===== src/rtl/brick_collision.sv =====
// Brick-wall collision responder: tests ball top/bottom edge points against a brick grid.
// Optional macro BRICK_SCORE_EN enables the destroyed-brick score counter.
module brick_collision #(
  parameter int unsigned BRICK_COLS   = 8,
  parameter int unsigned BRICK_ROWS   = 4,
  parameter int unsigned BRICK_W_LOG2 = 7,
  parameter int unsigned BRICK_H_LOG2 = 5,
  parameter int unsigned GRID_LEFT    = 0,
  parameter int unsigned GRID_TOP     = 64,
  parameter int unsigned BALL_R       = 10
) (
  input  logic                             pclk,
  input  logic                             reset,
  input  logic [11:0]                      x_pos,
  input  logic [11:0]                      y_pos,
  input  logic                             new_game,
  output logic                             collision_det,
  output logic [BRICK_ROWS*BRICK_COLS-1:0] brick_map,
  output logic [15:0]                      score,
  output logic                             all_clear
);

  localparam int unsigned NumBricks  = BRICK_ROWS * BRICK_COLS;
  localparam int unsigned IdxW       = (NumBricks > 1) ? $clog2(NumBricks) : 1;
  localparam int unsigned GridWidth  = BRICK_COLS << BRICK_W_LOG2;
  localparam int unsigned GridHeight = BRICK_ROWS << BRICK_H_LOG2;

  typedef enum logic [1:0] {StIdle, StCheckTop, StCheckBot} state_e;

  state_e               state_q, state_d;
  logic [11:0]          px_l, py_l, px_d, py_d;
  logic                 coll_q, coll_d;
  logic [NumBricks-1:0] map_q, map_d;

  logic [31:0]          pt_x, pt_y, dx, dy;
  logic                 pt_valid, in_grid, hit, take;
  logic [IdxW-1:0]      idx;

  // Test point follows the check state; the top point is dropped when it would wrap above y=0.
  always_comb begin
    pt_x = {20'd0, px_l};
    if (state_q == StCheckBot) begin
      pt_y     = {20'd0, py_l} + BALL_R;
      pt_valid = 1'b1;
    end else begin
      pt_y     = {20'd0, py_l} - BALL_R;
      pt_valid = ({20'd0, py_l} >= BALL_R);
    end
    // Unsigned offsets wrap to huge values left/above the grid, so one compare bounds each axis.
    dx      = pt_x - GRID_LEFT;
    dy      = pt_y - GRID_TOP;
    in_grid = pt_valid && (dx < GridWidth) && (dy < GridHeight);
    idx     = IdxW'((dy >> BRICK_H_LOG2) * BRICK_COLS + (dx >> BRICK_W_LOG2));
    hit     = in_grid && map_q[idx];
  end

  always_comb begin
    state_d = state_q;
    px_d    = px_l;
    py_d    = py_l;
    coll_d  = coll_q;
    map_d   = map_q;
    take    = 1'b0;

    unique case (state_q)
      StIdle: begin
        if ({x_pos, y_pos} != {px_l, py_l}) begin
          px_d    = x_pos;
          py_d    = y_pos;
          coll_d  = 1'b0;
          state_d = StCheckTop;
        end
      end
      StCheckTop: begin
        if (hit) begin
          take    = 1'b1;
          state_d = StIdle;
        end else begin
          state_d = StCheckBot;
        end
      end
      StCheckBot: begin
        take    = hit;
        state_d = StIdle;
      end
      default: state_d = StIdle;
    endcase

    if (take) begin
      map_d[idx] = 1'b0;
      coll_d     = 1'b1;
    end

    // Latched position is deliberately kept across a new game.
    if (new_game) begin
      state_d = StIdle;
      px_d    = px_l;
      py_d    = py_l;
      coll_d  = 1'b0;
      map_d   = '1;
      take    = 1'b0;
    end
  end

  always_ff @(posedge pclk or posedge reset) begin
    if (reset) begin
      state_q <= StIdle;
      px_l    <= 12'd0;
      py_l    <= 12'd0;
      coll_q  <= 1'b0;
      map_q   <= '1;
    end else begin
      state_q <= state_d;
      px_l    <= px_d;
      py_l    <= py_d;
      coll_q  <= coll_d;
      map_q   <= map_d;
    end
  end

`ifdef BRICK_SCORE_EN
  logic [15:0] score_q;

  always_ff @(posedge pclk or posedge reset) begin
    if (reset) begin
      score_q <= 16'd0;
    end else if (new_game) begin
      score_q <= 16'd0;
    end else if (take && (score_q != 16'hFFFF)) begin
      score_q <= score_q + 16'd1;
    end
  end

  assign score = score_q;
`else
  assign score = 16'd0;
`endif

  assign collision_det = coll_q;
  assign brick_map     = map_q;
  assign all_clear     = ~|map_q;

endmodule


===== config.mk =====
export PLATFORM = asap7
export DESIGN_NAME = brick_collision
export DESIGN_NICKNAME = d
export VERILOG_FILES = /design/src/rtl/brick_collision.sv
export SDC_FILE = /design/constraint.sdc
export NUM_CORES = 1
export LEC_CHECK = 0
export ABC_AREA = 1
export BUFFER_PORTS_ARGS = -buffer_cell BUFx4_ASAP7_75t_R
export CAP_MARGIN = 40
export CORE_ASPECT_RATIO = 0.9
export CORE_MARGIN = 0.75
export CORE_UTILIZATION = 43
export CORNER = BC
export DETAILED_ROUTE_END_ITERATION = 8
export GPL_TIMING_DRIVEN = 0
export SETUP_SLACK_MARGIN = 10.0
export SLEW_MARGIN = 0
export SYNTH_ARGS = -nofsm -noshare
export SYNTH_HDL_FRONTEND = slang
export SYNTH_SLANG_ARGS = --single-unit
export TNS_END_PERCENT = 1

===== constraint.sdc =====
# times in ps, capacitances in fF
create_clock -name pclk -period 560 [get_ports pclk]
set_input_delay 28 -clock pclk [delete_from_list [all_inputs] [get_ports pclk]]
set_output_delay 28 -clock pclk [all_outputs]
set_load 2 [all_outputs]

# Word-level counts from Yosys, hierarchy flattened
# Cells that the tools add are included.
# word_totals
ff_bits	59
inputBits	27
output_inout_bits	50
elab_cells	51
# classes
add_sub_neg	4
magnitude_cmp	5
n_eq_ne	4
n_mux	18
bitwise	3
n_reduce_logical	12
# ops
operator	count
32-bit two-way mux	3
32-bit bitwise AND	1
32-bit by 8-bit less-than comparator with 1-bit output (second input constant)	1
32-bit NOT	1
32-bit OR reduction	1
32-bit by 7-bit subtractor with 32-bit output (second input constant)	1
24-bit != test	1
12-bit by 4-bit adder with 13-bit output (second input constant)	1
12-bit by 4-bit subtractor with 13-bit output (second input constant)	1
12-bit by 4-bit >= comparator with 1-bit output (second input constant)	1
12-bit by 11-bit less-than comparator with 1-bit output (second input constant)	1
1-bit two-way mux	8
5-bit by 6-bit less-than comparator with 1-bit output (second input constant)	1
2-bit two-way mux	3
3-bit nonzero test	2
5-bit adder	1
1-bit binary-select mux with 5-bit select	1
1-bit demux with 5-bit select	1
5-bit by 1-bit >= comparator with 1-bit output (second input constant)	1
1-bit logical AND	4
2-bit case mux with 2 select lines	1
3-bit != test (second input constant)	1
3-bit AND reduction	1
2-bit by 1-bit == test with 1-bit output (second input constant)	1
7 further kinds	7

# Depth between registers and ports, before layout
# Gate-level depths: netlist (run 1).
# depth
depth_word	12
depth_mapped	16
depth_no_buf	15

# Least setup slack after synthesis (run 1)
# No wires, ideal clock.
# synth_path
kind	flip-flop to flip-flop
from	register py_l[1]
to	register map_q[10] (netlist: brick_map[10])
setup_time_ps	15.3
arrival_ps	260.1
required_time_ps	544.7
slack_ps	284.6
path_stages_with_launch	13
n_path_buf	1
synth_period_minus_slack_ps	275.4
path_cell_list	DFFASRHQNx1 > OAI21x1 > NAND3x2 > AOI21x1 > XOR2x2 > NAND2x2 > AOI21x1 > OAI21x1 > AOI21x1 > NAND2x2 > BUFx12f > OAI21x1 > NAND2x1
# synth_between
elab_chain_cells	12
elab_cells_between_ends	25
cone_classes	4 x add/sub; 4 x order compare; 10 x mux; 2 x bitwise; 5 x reduce/logical
# synth_rtl
element	line_no	source
start, declared	31	logic [11:0] px_l, py_l, px_d, py_d;
start signal, assigned	115	py_l <= py_d;
12-bit by 4-bit subtractor with 13-bit output / 12-bit by 4-bit adder with 13-bit output (equally long branches)	46, 43	
32-bit two-way mux	42	if (state_q == StCheckBot) begin
32-bit by 7-bit subtractor with 32-bit output	51	dy = pt_y - GRID_TOP;
5-bit adder	53	idx = IdxW'((dy >> BRICK_H_LOG2) * BRICK_COLS + (dx >> BRICK_W_LOG2));
5-bit by 6-bit less-than comparator with 1-bit output (implied by the code) / 5-bit by 1-bit >= comparator with 1-bit output (equally long branches)	90	map_d[idx] = 1'b0;
1-bit logical AND (implied by the code)	90	
1-bit two-way mux (implied by the code)	90	
1-bit demux with 5-bit select	90	
32-bit NOT (no source line)	-	
32-bit bitwise AND (no source line)	-	
32-bit two-way mux	89	if (take) begin
32-bit two-way mux	95	if (new_game) begin
end signal, assigned	117	map_q <= map_d;
end, declared	33	logic [NumBricks-1:0] map_q, map_d;
# Several ways; a longest one is shown, not always the timed one. The select of a mux whose other input is x is not followed.
# A chain may end at the register's enable or synchronous reset.

# Worst setup path after layout (run 1)
# layout_path
from	register state_q[0]
to	register map_q[2] (netlist: brick_map[2])
# layout_between
elab_chain_cells	12
elab_cells_between_ends	24
cone_classes	2 x add/sub; 3 x order compare; 2 x eq/ne; 10 x mux; 2 x bitwise; 5 x reduce/logical
# layout_rtl
element	line_no	source
start, declared	30	state_e state_q, state_d;
start signal, assigned	107	state_q <= StIdle;
start signal, assigned	113	state_q <= state_d;
2-bit == test	42, 65	
32-bit two-way mux	42	
32-bit by 7-bit subtractor with 32-bit output	51	
5-bit adder	53	
5-bit by 6-bit less-than comparator with 1-bit output (implied by the code) / 5-bit by 1-bit >= comparator with 1-bit output (equally long branches)	90	
1-bit logical AND (implied by the code)	90	
1-bit two-way mux (implied by the code)	90	
1-bit demux with 5-bit select	90	
32-bit NOT (no source line)	-	
32-bit bitwise AND (no source line)	-	
32-bit two-way mux	89	
32-bit two-way mux	95	
# Several ways; a longest one is shown, not always the timed one. The select of a mux whose other input is x is not followed.

==> results of run 1 <==
==> cells in the final DEF, fill, tap and decap left out, types with 2 or more instances in the layout <==
cell / n
OR5x1: 3
BUFx2: 61
NOR2x1: 24
DFFASRHQNx1: 59
NAND3x1: 21
AO21x1: 2
AND2x2: 8
INVx2: 36
INVx3: 3
BUFx4: 70
TIELOx1: 16
BUFx12f: 3
XNOR2x2: 21
AOI21x1: 29
OR4x1: 3
AOI22x1: 16
BUFx6f: 2
BUFx12: 2
NOR2x2: 6
XOR2x2: 3
INVx1: 22
OAI21x1: 78
NAND2x1: 85
TIEHIx1: 59
BUFx4f: 4
NAND3x2: 2
BUFx3: 5
NOR3x1: 3
OA21x2: 3
AND3x1: 2
AND4x1: 11
NAND2x2: 4
==> worst register-to-register path, stage delays in order (launching register included) <==
cell	delay [ps]
DFFASRHQNx1	57
INVx3	14
NOR2x2	23
NAND3x2	25
INVx2	9
OAI21x1	13
AOI21x1	22
INVx2	15
AOI21x1	11
OAI21x1	13
AOI21x1	15
NAND2x2	27
BUFx12f	21
OAI21x1	12
NAND2x1	8
==> routing by layer <==
layer / up-vias / part of all wire (%) / track usage, %
M4: 60 / 6.2 / 2.55
M7: - / 0 / 0
M6: 0 / 0 / 0
M5: 2 / 2.9 / 2.55
M1: 1872 / - / -
M3: 188 / 47 / 16.5
M2: 2668 / 43 / 22.5
==> area by class of cell <==
cell class              instances  area share, %
repair buffers                 87           9.94
inverters                      61           3.96
well taps                      88           3.06
tie cells                      75           3.91
clock buffers                  14           1.91
plain buffers                  47           5.26
multi-input cells             330           45.2
flip-flops and latches         59           26.7
clock inverters                 1         0.0869
==> cell families after synthesis <==
kind of cell / count (synthesis) / share of synthesized area [%]
other cells: 2 / 0.128
flops: 59 / 32.8
xor+xnor: 24 / 5.65
buf+inv: 108 / 11.3
simple gates: 177 / 27.3
compound gates: 129 / 22.7
==> final timing paths <==
path,startpoint,to,cells past startpoint
setup reg to reg,state_q[0],brick_map[2],14
min in group pclk,y_pos[11],py_l[11],4
setup / recovery,state_q[0],brick_map[2],14
hold / removal,reset,px_l[5],2
hold reg to reg,px_l[5],px_l[5],1
max in group asynchronous,reset,brick_map[5],3
==> power breakdown <==
group          switching, mW  leakage (nW)  internal, mW
Clock                 0.0583          1.32        0.0697
Sequential            0.0113          7.25         0.150
Combinational          0.186          43.1         0.113
Total                  0.255          51.6         0.333
==> sequential cells by signal (all words and copies together), names as in the netlist <==
name	count
brick_map	32
collision_det	1
px_l	12
py_l	12
state_q	2
==> metrics by stage <==
stage               util [%]  instance area [sq um]
floorplan                  -                   71.3
global placement        50.9                   80.0
detailed placement      51.1                   80.4
CTS                     53.1                   83.4
global route            53.4                   83.9
finish                  53.4                   83.9
==> summary.md, run 1 <==
| Metric | Value |
|---|---|
| Status | `finished, final reports clean` |
| H-tree Lvls | `3` |
| Resized Gates After CTS | `0` |
| Layout Cells excl Fill | `762` |
| Critical path cell sequence | `INVx3 > NOR2x2 > NAND3x2 > INVx2 > OAI21x1 > AOI21x1 > INVx2 > AOI21x1 > OAI21x1 > AOI21x1 > NAND2x2 > BUFx12f > OAI21x1 > NAND2x1` |
| DR WL M4 | `between 80 and 90 microns` |
| Final worst setup slack | `260 ps` |
| Req. time, crit path | `592 ps` |
| M2 Wirelength | `between 500 and 600 microns` |
| Initial Utilization | `43.3%` |
| Syn Area/Cell | `approximately 0.14 sq um` |
| Final Cycle Share | `a little over half` |
| DR vias | `approximately 4800` |
| Core area | `roughly 160 sq um` |
| Wire length on M3 | `about 650 microns` |
| Synth top area cells | `DFFASRHQNx1, OAI21x1, NAND2x1, AOI21x1, NAND3x1` |
| Vias/cell | `about 6.3` |
| Fin. Hold Viols | `0` |
| Placed insts | `between 700 and 800` |
| Synthesized flop and latch total | `59` |
| Area occupied by multi-input gates | `around 38 sq um` |
| Cts hold-fix bufs | `19` |
| Largest net degree at the start of global routing | `33` |
| Peak fanout along the critical path | `10` |
| Num ports | `between 70 and 80` |
| Diode count | `0` |
| Worst Tran Pin Value | `125 ps` |
| Reg-to-reg slack, setup | `260 ps` |
| RSZ-0062 raised after global routing | `false` |
| Cells after Synth | `about 500` |
| Fin nets | `~700` |
| Slowest stage delay, CP | `57 ps` |
| Kind of cell adding the most delay to the critical path | `compound AO/OA/AOI/OAI gates` |
| Final GP Congestion | `approximately 0.55` |
| Layout Area Growth over Synthesis | `23.2%` |
| Layout cell share with drive strength beyond 1 | `35.3%` |
| Ys flop type | `DFFASRHQNx1` |
| Clock tree sinks | `59` |
| Sequential cell area | `about 22 sq um` |
| Synth area leader | `DFFASRHQNx1` |
| Share of the synthesized area in the top cell type | `32.8%` |
| Final WL | `1380 microns` |
| Worst Skew | `3.96 ps` |
| CTS tree | `built` |
| Synth async-reset ratio | `100%` |
| CTS Buffer Depth | `2` |
| Setup crit start kind | `flip-flop` |
| Slowest cell on the critical path | `DFFASRHQNx1` |
| Vias in the first global route | `4576` |
| Slew Viols, Final | `0` |
| Worst skew pair latency | `between 40 and 50 ps` |
| Port Buffers | `60` |
| Register clock-pin slew on the reported worst setup and hold paths | `approximately 15 ps` |
| Top-count cell post-synth | `NAND2x1` |
| Tot GR Track Use | `under 10%` |
| Full die area | `a little under 200 sq um` |
| Die span in x | `about 15 microns` |
| Congestion Overflow GR | `0` |
| Clock root buffer | `BUFx4` |
| Drt wl/cell | `1.80 microns` |
| Detailed Place HPWL | `1070 microns` |
| CP arrival | `~330 ps` |
| Max Freq | `3.33 GHz` |
| Antenna viol nets, final | `0` |
| Setup WS pre-CTS | `263 ps` |
| Rel. slew slack | `between 60% and 70%` |
| # Max-Cap Violations | `0` |
| Max VDD drop | `roughly 1.8 mV` |
| Drt first pass iters | `2` |
| Leak pwr | `51.6 nW` |
| Cell Pwr Density | `between 7000 and 8000 mW/mm^2` |
| Mapped Area | `approximately 68 sq um` |
| Final worst path period need | `300 ps` |
| Worst Path Buf+Inv | `4` |
| DRT iter0 DRCs | `50` |
| Synth warn | `1` |
| Worst Hold Slack | `~6.8 ps` |
| Top post-synthesis cells by count | `NAND2x1, OAI21x1, DFFASRHQNx1` |
| Post-CTS setup buffers | `0` |
| First-pass GRT wire length | `around 2200 microns` |
| Hold Path Class | `in2async` |
| Row cnt | `44` |
| Die Span Y | `about 13 microns` |
| Total Power | `about 0.6 mW` |
| Setup TNS | `0 ps` |
| Filler cell count in the final layout | `between 900 and 1000` |
| Final setup viols | `0` |
| Num CTS Buffers | `9` |
| Post-synth cell types | `38` |
| Crit Path Category | `reg2reg` |
| Drt drc | `0` |
| CP Capture Type | `flip-flop` |
| Sequential fraction of the synthesis area | `between 30% and 40%` |
(Power assumes the default switching activity.)
==> run 2, diff against run 1 <==
- clock period: 560 -> 300 ps (I/O delays scaled with it)
==> summary.md, run 2 (same netlist as run 1, synthesis figures left out) <==
| Metric | Value |
|---|---|
| Core area | `157 sq um` |
| Placed insts | `just over 700` |
| # Max-Cap Violations | `0` |
| Most frequent cells in the layout | `BUFx2, NAND2x1, OAI21x1` |
| Fin nets | `750` |
| Reg-to-reg slack, setup | `17 ps` |
| CP arrival | `between 300 and 400 ps` |
| Clock root buffer | `BUFx4` |
| CTS Buffer Depth | `2` |
| Final Core Density | `between 50% and 60%` |
| Worst Tran Pin Value | `about 120 ps` |
| Vias/cell | `~6.2` |
| Cell Pwr Density | `between 10000 and 15000 mW/mm^2` |
| Final worst path period need | `283 ps` |
| RSZ-0062 raised after global routing | `true` |
| CP Capture Type | `flip-flop` |
| Clock tree sinks | `just under 60` |
| Setup crit start kind | `flip-flop` |
| Crit Path Category | `reg2reg` |
| Congestion Overflow GR | `0` |
| Final Cycle Share | `94.3%` |
| Drt wl/cell | `roughly 1.8 microns` |
| Max Freq | `approximately 3.5 GHz` |
| Fin. Hold Viols | `0` |
| Reg-to-Reg End | `brick_map[16]` |
| Setup WS pre-CTS | `around 3.4 ps` |
| Layout Cells excl Fill | `815` |
| Max reg flops | `32` |
| Setup TNS | `0 ps` |
| R2r worst-path depth | `13` |
| Status | `finished, final reports clean` |
| Leak pwr | `approximately 55 nW` |
| Drt drc | `0` |
| Rel. slew slack | `between 60% and 70%` |
| Largest net degree at the start of global routing | `33` |
| M2 Wirelength | `between 600 and 700 microns` |
| Final WL | `between 1000 and 1500 microns` |
| Req. time, crit path | `between 300 and 400 ps` |
| Wire length on M3 | `~700 microns` |
| Layout Area Growth over Synthesis | `29.7%` |
| H-tree Lvls | `3` |
| Max VDD drop | `3.40 mV` |
| Die Span Y | `around 13 microns` |
| Final GP Congestion | `about 0.55` |
| Row cnt | `44` |
| Diode count | `0` |
| Detailed Place HPWL | `1070 microns` |
| Final setup viols | `0` |
| Total Power | `approximately 1.1 mW` |
| DR WL M4 | `between 90 and 100 microns` |
| Layout cell share with drive strength beyond 1 | `approximately two fifths` |
| Fin area | `roughly 90 sq um` |
| Placed cell area | `roughly 80 sq um` |
| Antenna viol nets, final | `0` |
| Worst Hold Slack | `5.50 ps` |
| Drt first pass iters | `4` |
| First-pass GRT wire length | `around 2300 microns` |
| Hold Path Class | `in2async` |
| Vias in the first global route | `4777` |
| Worst Skew | `~3.8 ps` |
| Initial Utilization | `between 40 and 50%` |
| Worst flop-to-flop path startpoint | `py_l[3]` |
| Num ports | `77` |
| Worst skew pair latency | `a little under 50 ps` |
| Port Buffers | `60` |
| DRT iter0 DRCs | `between 50 and 60` |
| Die span in x | `roughly 15 microns` |
| DR vias | `about 5000` |
| Final worst setup slack | `roughly 17 ps` |
| Most common cell after layout, fill and taps aside | `BUFx2` |
| Num CTS Buffers | `9` |
| CTS tree | `built` |
| Tot GR Track Use | `9.17%` |
| Slew Viols, Final | `0` |
| Full die area | `a little under 200 sq um` |
| Peak fanout along the critical path | `10` |
| Register clock-pin slew on the reported worst setup and hold paths | `roughly 15 ps` |
-- run 2: changes by cell type in the layout (fill, tap and decap cells not counted), sizes merged --
cell  before  now
NOR2      30   31
BUF      148  200
-- run 2: what timing repair did --
action / 4_1_cts / 5_1_grt
hold buffers: 52 / 0
resized for setup: 0 / 4
cloned: 0 / 1
pin swaps: 2 / 9
setup endpoints to repair: 29 / 31
setup buffers: 4 / 22
hold endpoints to repair: 36 / 0
-- run 2: how the worst max path moves through the flow --
stage / from / end / slack [ps]
final: py_l[3] / brick_map[16] / 17
after global routing: py_l[4] / brick_map[2] / 5
after CTS: state_q[1] / brick_map[21] / 10
after detailed placement: py_l[1] / brick_map[21] / 3
after global placement: py_l[1] / brick_map[17] / 6
after floorplan: py_l[1] / brick_map[10] / 25
-- run 2: area by class of cell --
| cell class | instances | area (sq um) |
|---|---|---|
| Tap cell | 88 | 2.57 |
| Fill cell | 918 | 68.8 |
| Sequential cell | 59 | 22.4 |
| Buffer | 47 | 4.48 |
| Multi-Input combinational cell | 331 | 38.0 |
| Clock buffer | 14 | 1.60 |
| Clock inverter | 1 | 0.0729 |
| Tie cell | 75 | 3.28 |
| Timing Repair Buffer | 139 | 12.6 |
| Inverter | 61 | 3.35 |
-- run 2: report_power, final --
group          internal [mW]  total [mW]  switching [mW]
Sequential             0.280       0.298          0.0184
Combinational          0.246       0.605           0.360
Clock                  0.130       0.238           0.108
-- run 2: worst max-delay path, cell delays in order (launching register included) --
cell	delay [ps]
DFFASRHQNx1	52
AOI21x1	28
INVx2	13
NAND2x2	13
AOI21x1	14
XOR2x2	27
NAND2x2	13
AOI21x1	11
OAI21x1	12
AOI21x1	14
NAND2x2	25
BUFx12f	20
OAI21x1	9
NAND2x1	9
-- run 2: routing by layer --
layer  track usage [%]  up-vias  share of wire (%)
M2                22.8     2803                 42
M4                2.49       59                6.6
M6                   0        0                  0
M5                2.55        0                2.7
M1                   -     1978                  -
M7                   0        -                  0
M3                17.2      218                 48
==> run 3, diff against run 2 <==
--- a/config.mk
+++ b/config.mk
@@ -10,3 +10,3 @@
 export CAP_MARGIN = 40
-export CORE_ASPECT_RATIO = 0.9
+export CORE_ASPECT_RATIO = 1.25
 export CORE_MARGIN = 0.75
@@ -17,3 +17,2 @@
 export SETUP_SLACK_MARGIN = 10.0
-export SLEW_MARGIN = 0
 export SYNTH_ARGS = -nofsm -noshare
==> constraint.sdc (replaced) <==
# times in ps, capacitances in fF
create_clock -name pclk -period 300 [get_ports pclk]
set_input_delay 30 -clock pclk [delete_from_list [all_inputs] [get_ports pclk]]
set_output_delay 30 -clock pclk [all_outputs]
set_load 2 [all_outputs]
==> summary.md, run 3 (same netlist as run 1, synthesis figures left out) <==
| Metric | Value |
|---|---|
| Status | `finished, final reports clean` |
| Fin. Hold Viols | `0` |
| Placed cell area | `just over 80 sq um` |
| Clock root buffer | `BUFx4` |
| Port Buffers | `60` |
| Num CTS Buffers | `9` |
| Vias in the first global route | `4693` |
| Drt wl/cell | `1.72 microns` |
| First-pass GRT wire length | `~2200 microns` |
| Worst Hold Slack | `roughly 2.4 ps` |
| Final WL | `about 1400 microns` |
| CP arrival | `between 300 and 400 ps` |
| RSZ-0062 raised after global routing | `true` |
| Fin nets | `710` |
| Most common cell after layout, fill and taps aside | `NAND2x1` |
| Req. time, crit path | `around 330 ps` |
| Final worst setup slack | `roughly 19 ps` |
| Congestion Overflow GR | `0` |
| Slowest stage delay, CP | `around 55 ps` |
| Fin area | `~86 sq um` |
| Max Freq | `3.56 GHz` |
| Final worst path period need | `about 280 ps` |
| Total Power | `1.14 mW` |
| Detailed Place HPWL | `roughly 1100 microns` |
| Full die area | `199 sq um` |
| Layout Cells excl Fill | `about 790` |
| Register clock-pin slew on the reported worst setup and hold paths | `around 16 ps` |
| Cell Pwr Density | `around 13000 mW/mm^2` |
| Most frequent cells in the layout | `NAND2x1, OAI21x1, BUFx4` |
| Row cnt | `a little over 50` |
| Placed insts | `around 740` |
| Max reg flops | `32` |
| Clock tree sinks | `59` |
| Setup WS pre-CTS | `about 3.2 ps` |
| Setup TNS | `0 ps` |
| Crit Path Category | `reg2reg` |
| Drt drc | `0` |
| Layout cell share with drive strength beyond 1 | `between 30% and 40%` |
| Die Span Y | `~16 microns` |
| Num ports | `77` |
| Antenna viol nets, final | `0` |
| Critical path cell sequence | `NOR2x2 > BUFx6f > BUFx3 > NAND2x1 > NOR2x1 > NOR2x1 > AOI21x1 > INVx1 > OAI21x1 > NOR2x1 > NAND2x1 > AOI21x1 > NAND2x2 > BUFx3 > OAI21x1 > NAND2x1` |
| Diode count | `0` |
| Slowest cell on the critical path | `DFFASRHQNx1` |
| Worst Skew | `between 3 and 4 ps` |
| Worst skew pair latency | `about 47 ps` |
| Rel. slew slack | `between 70% and 80%` |
| CP Capture Type | `flip-flop` |
| Leak pwr | `~54 nW` |
| Hold Path Origin | `x_pos[4]` |
| Final Core Density | `approximately 56%` |
| DR vias | `~4700` |
| Vias/cell | `roughly 6` |
| Core area | `155 sq um` |
| Worst flop-to-flop path startpoint | `state_q[1]` |
| DRT iter0 DRCs | `26` |
| Slew Viols, Final | `0` |
| Largest net degree at the start of global routing | `25` |
| Initial Utilization | `between 40% and 50%` |
| Final Cycle Share | `a little over nine tenths` |
| Final setup viols | `0` |
| CTS Buffer Depth | `2` |
| Tot GR Track Use | `8.82%` |
| # Max-Cap Violations | `0` |
| Setup crit start kind | `flip-flop` |
| Die span in x | `roughly 13 microns` |
| H-tree Lvls | `3` |
| Max VDD drop | `roughly 4.2 mV` |
| Peak fanout along the critical path | `6` |
| Final GP Congestion | `around 0.54` |
| CP startpoint | `state_q[1]` |
| Drt first pass iters | `3` |
| Layout Area Growth over Synthesis | `26.6%` |
| CTS tree | `built` |
| Worst Tran Pin Value | `roughly 66 ps` |
| Hold Path Class | `in2reg` |
==> run 3: final cells by class <==
class,instances,area (sq um)
well taps,102,2.97
clock inverters,3,0.248
multi-input cells,330,38.0
clock buffers,12,1.50
flip-flops and latches,59,22.4
repair buffers,100,10.1
fillers,878,68.4
inverters,61,3.34
tie cells,75,3.28
plain buffers,47,4.51
==> run 3: path summary, 6_finish.rpt <==
| check | slack [ps] | cells past startpoint | to |
|---|---|---|---|
| min reg2reg | 40 | 1 | px_l[3] |
| max reg2reg | 19 | 16 | brick_map[7] |
| min | 2 | 3 | px_l[4] |
| min in group asynchronous | 10 | 3 | px_l[5] |
| max in group asynchronous | 212 | 4 | brick_map[1] |
| max | 19 | 16 | brick_map[7] |
==> run 3: where the power goes <==
part | internal [mW] | switching (mW)
registers | 0.279 | 0.0189
logic | 0.241 | 0.353
clock network | 0.130 | 0.119
total | 0.650 | 0.491
==> run 3: critical path, delay by kind of cell, from the launching register on <==
kind	cells	cell delay, ps
and+or+nand+nor	8	101
buffers and inverters	4	61
DFF	1	55
AOI/OAI and AO/OA	4	44
==> run 3: layer usage <==
metal / vias up / GRT usage, % / wire length, microns
M1: 1897 / - / -
M2: 2638 / 17.0 / 472
M7: - / 0 / 0
M6: 0 / 0 / 0
M5: 0 / 2.87 / 45
M3: 135 / 20.7 / 784
M4: 56 / 1.77 / 51
==> run 3: timing repair <==
| item | 4_1_cts | 5_1_grt |
|---|---|---|
| hold endpoints to repair | 4 | 6 |
| hold buffers | 2 | 6 |
| setup buffers | 7 | 23 |
| gates resized for setup | 0 | 4 |
| endpoints found under the setup margin | 29 | 31 |
| pin swaps | 2 | 6 |
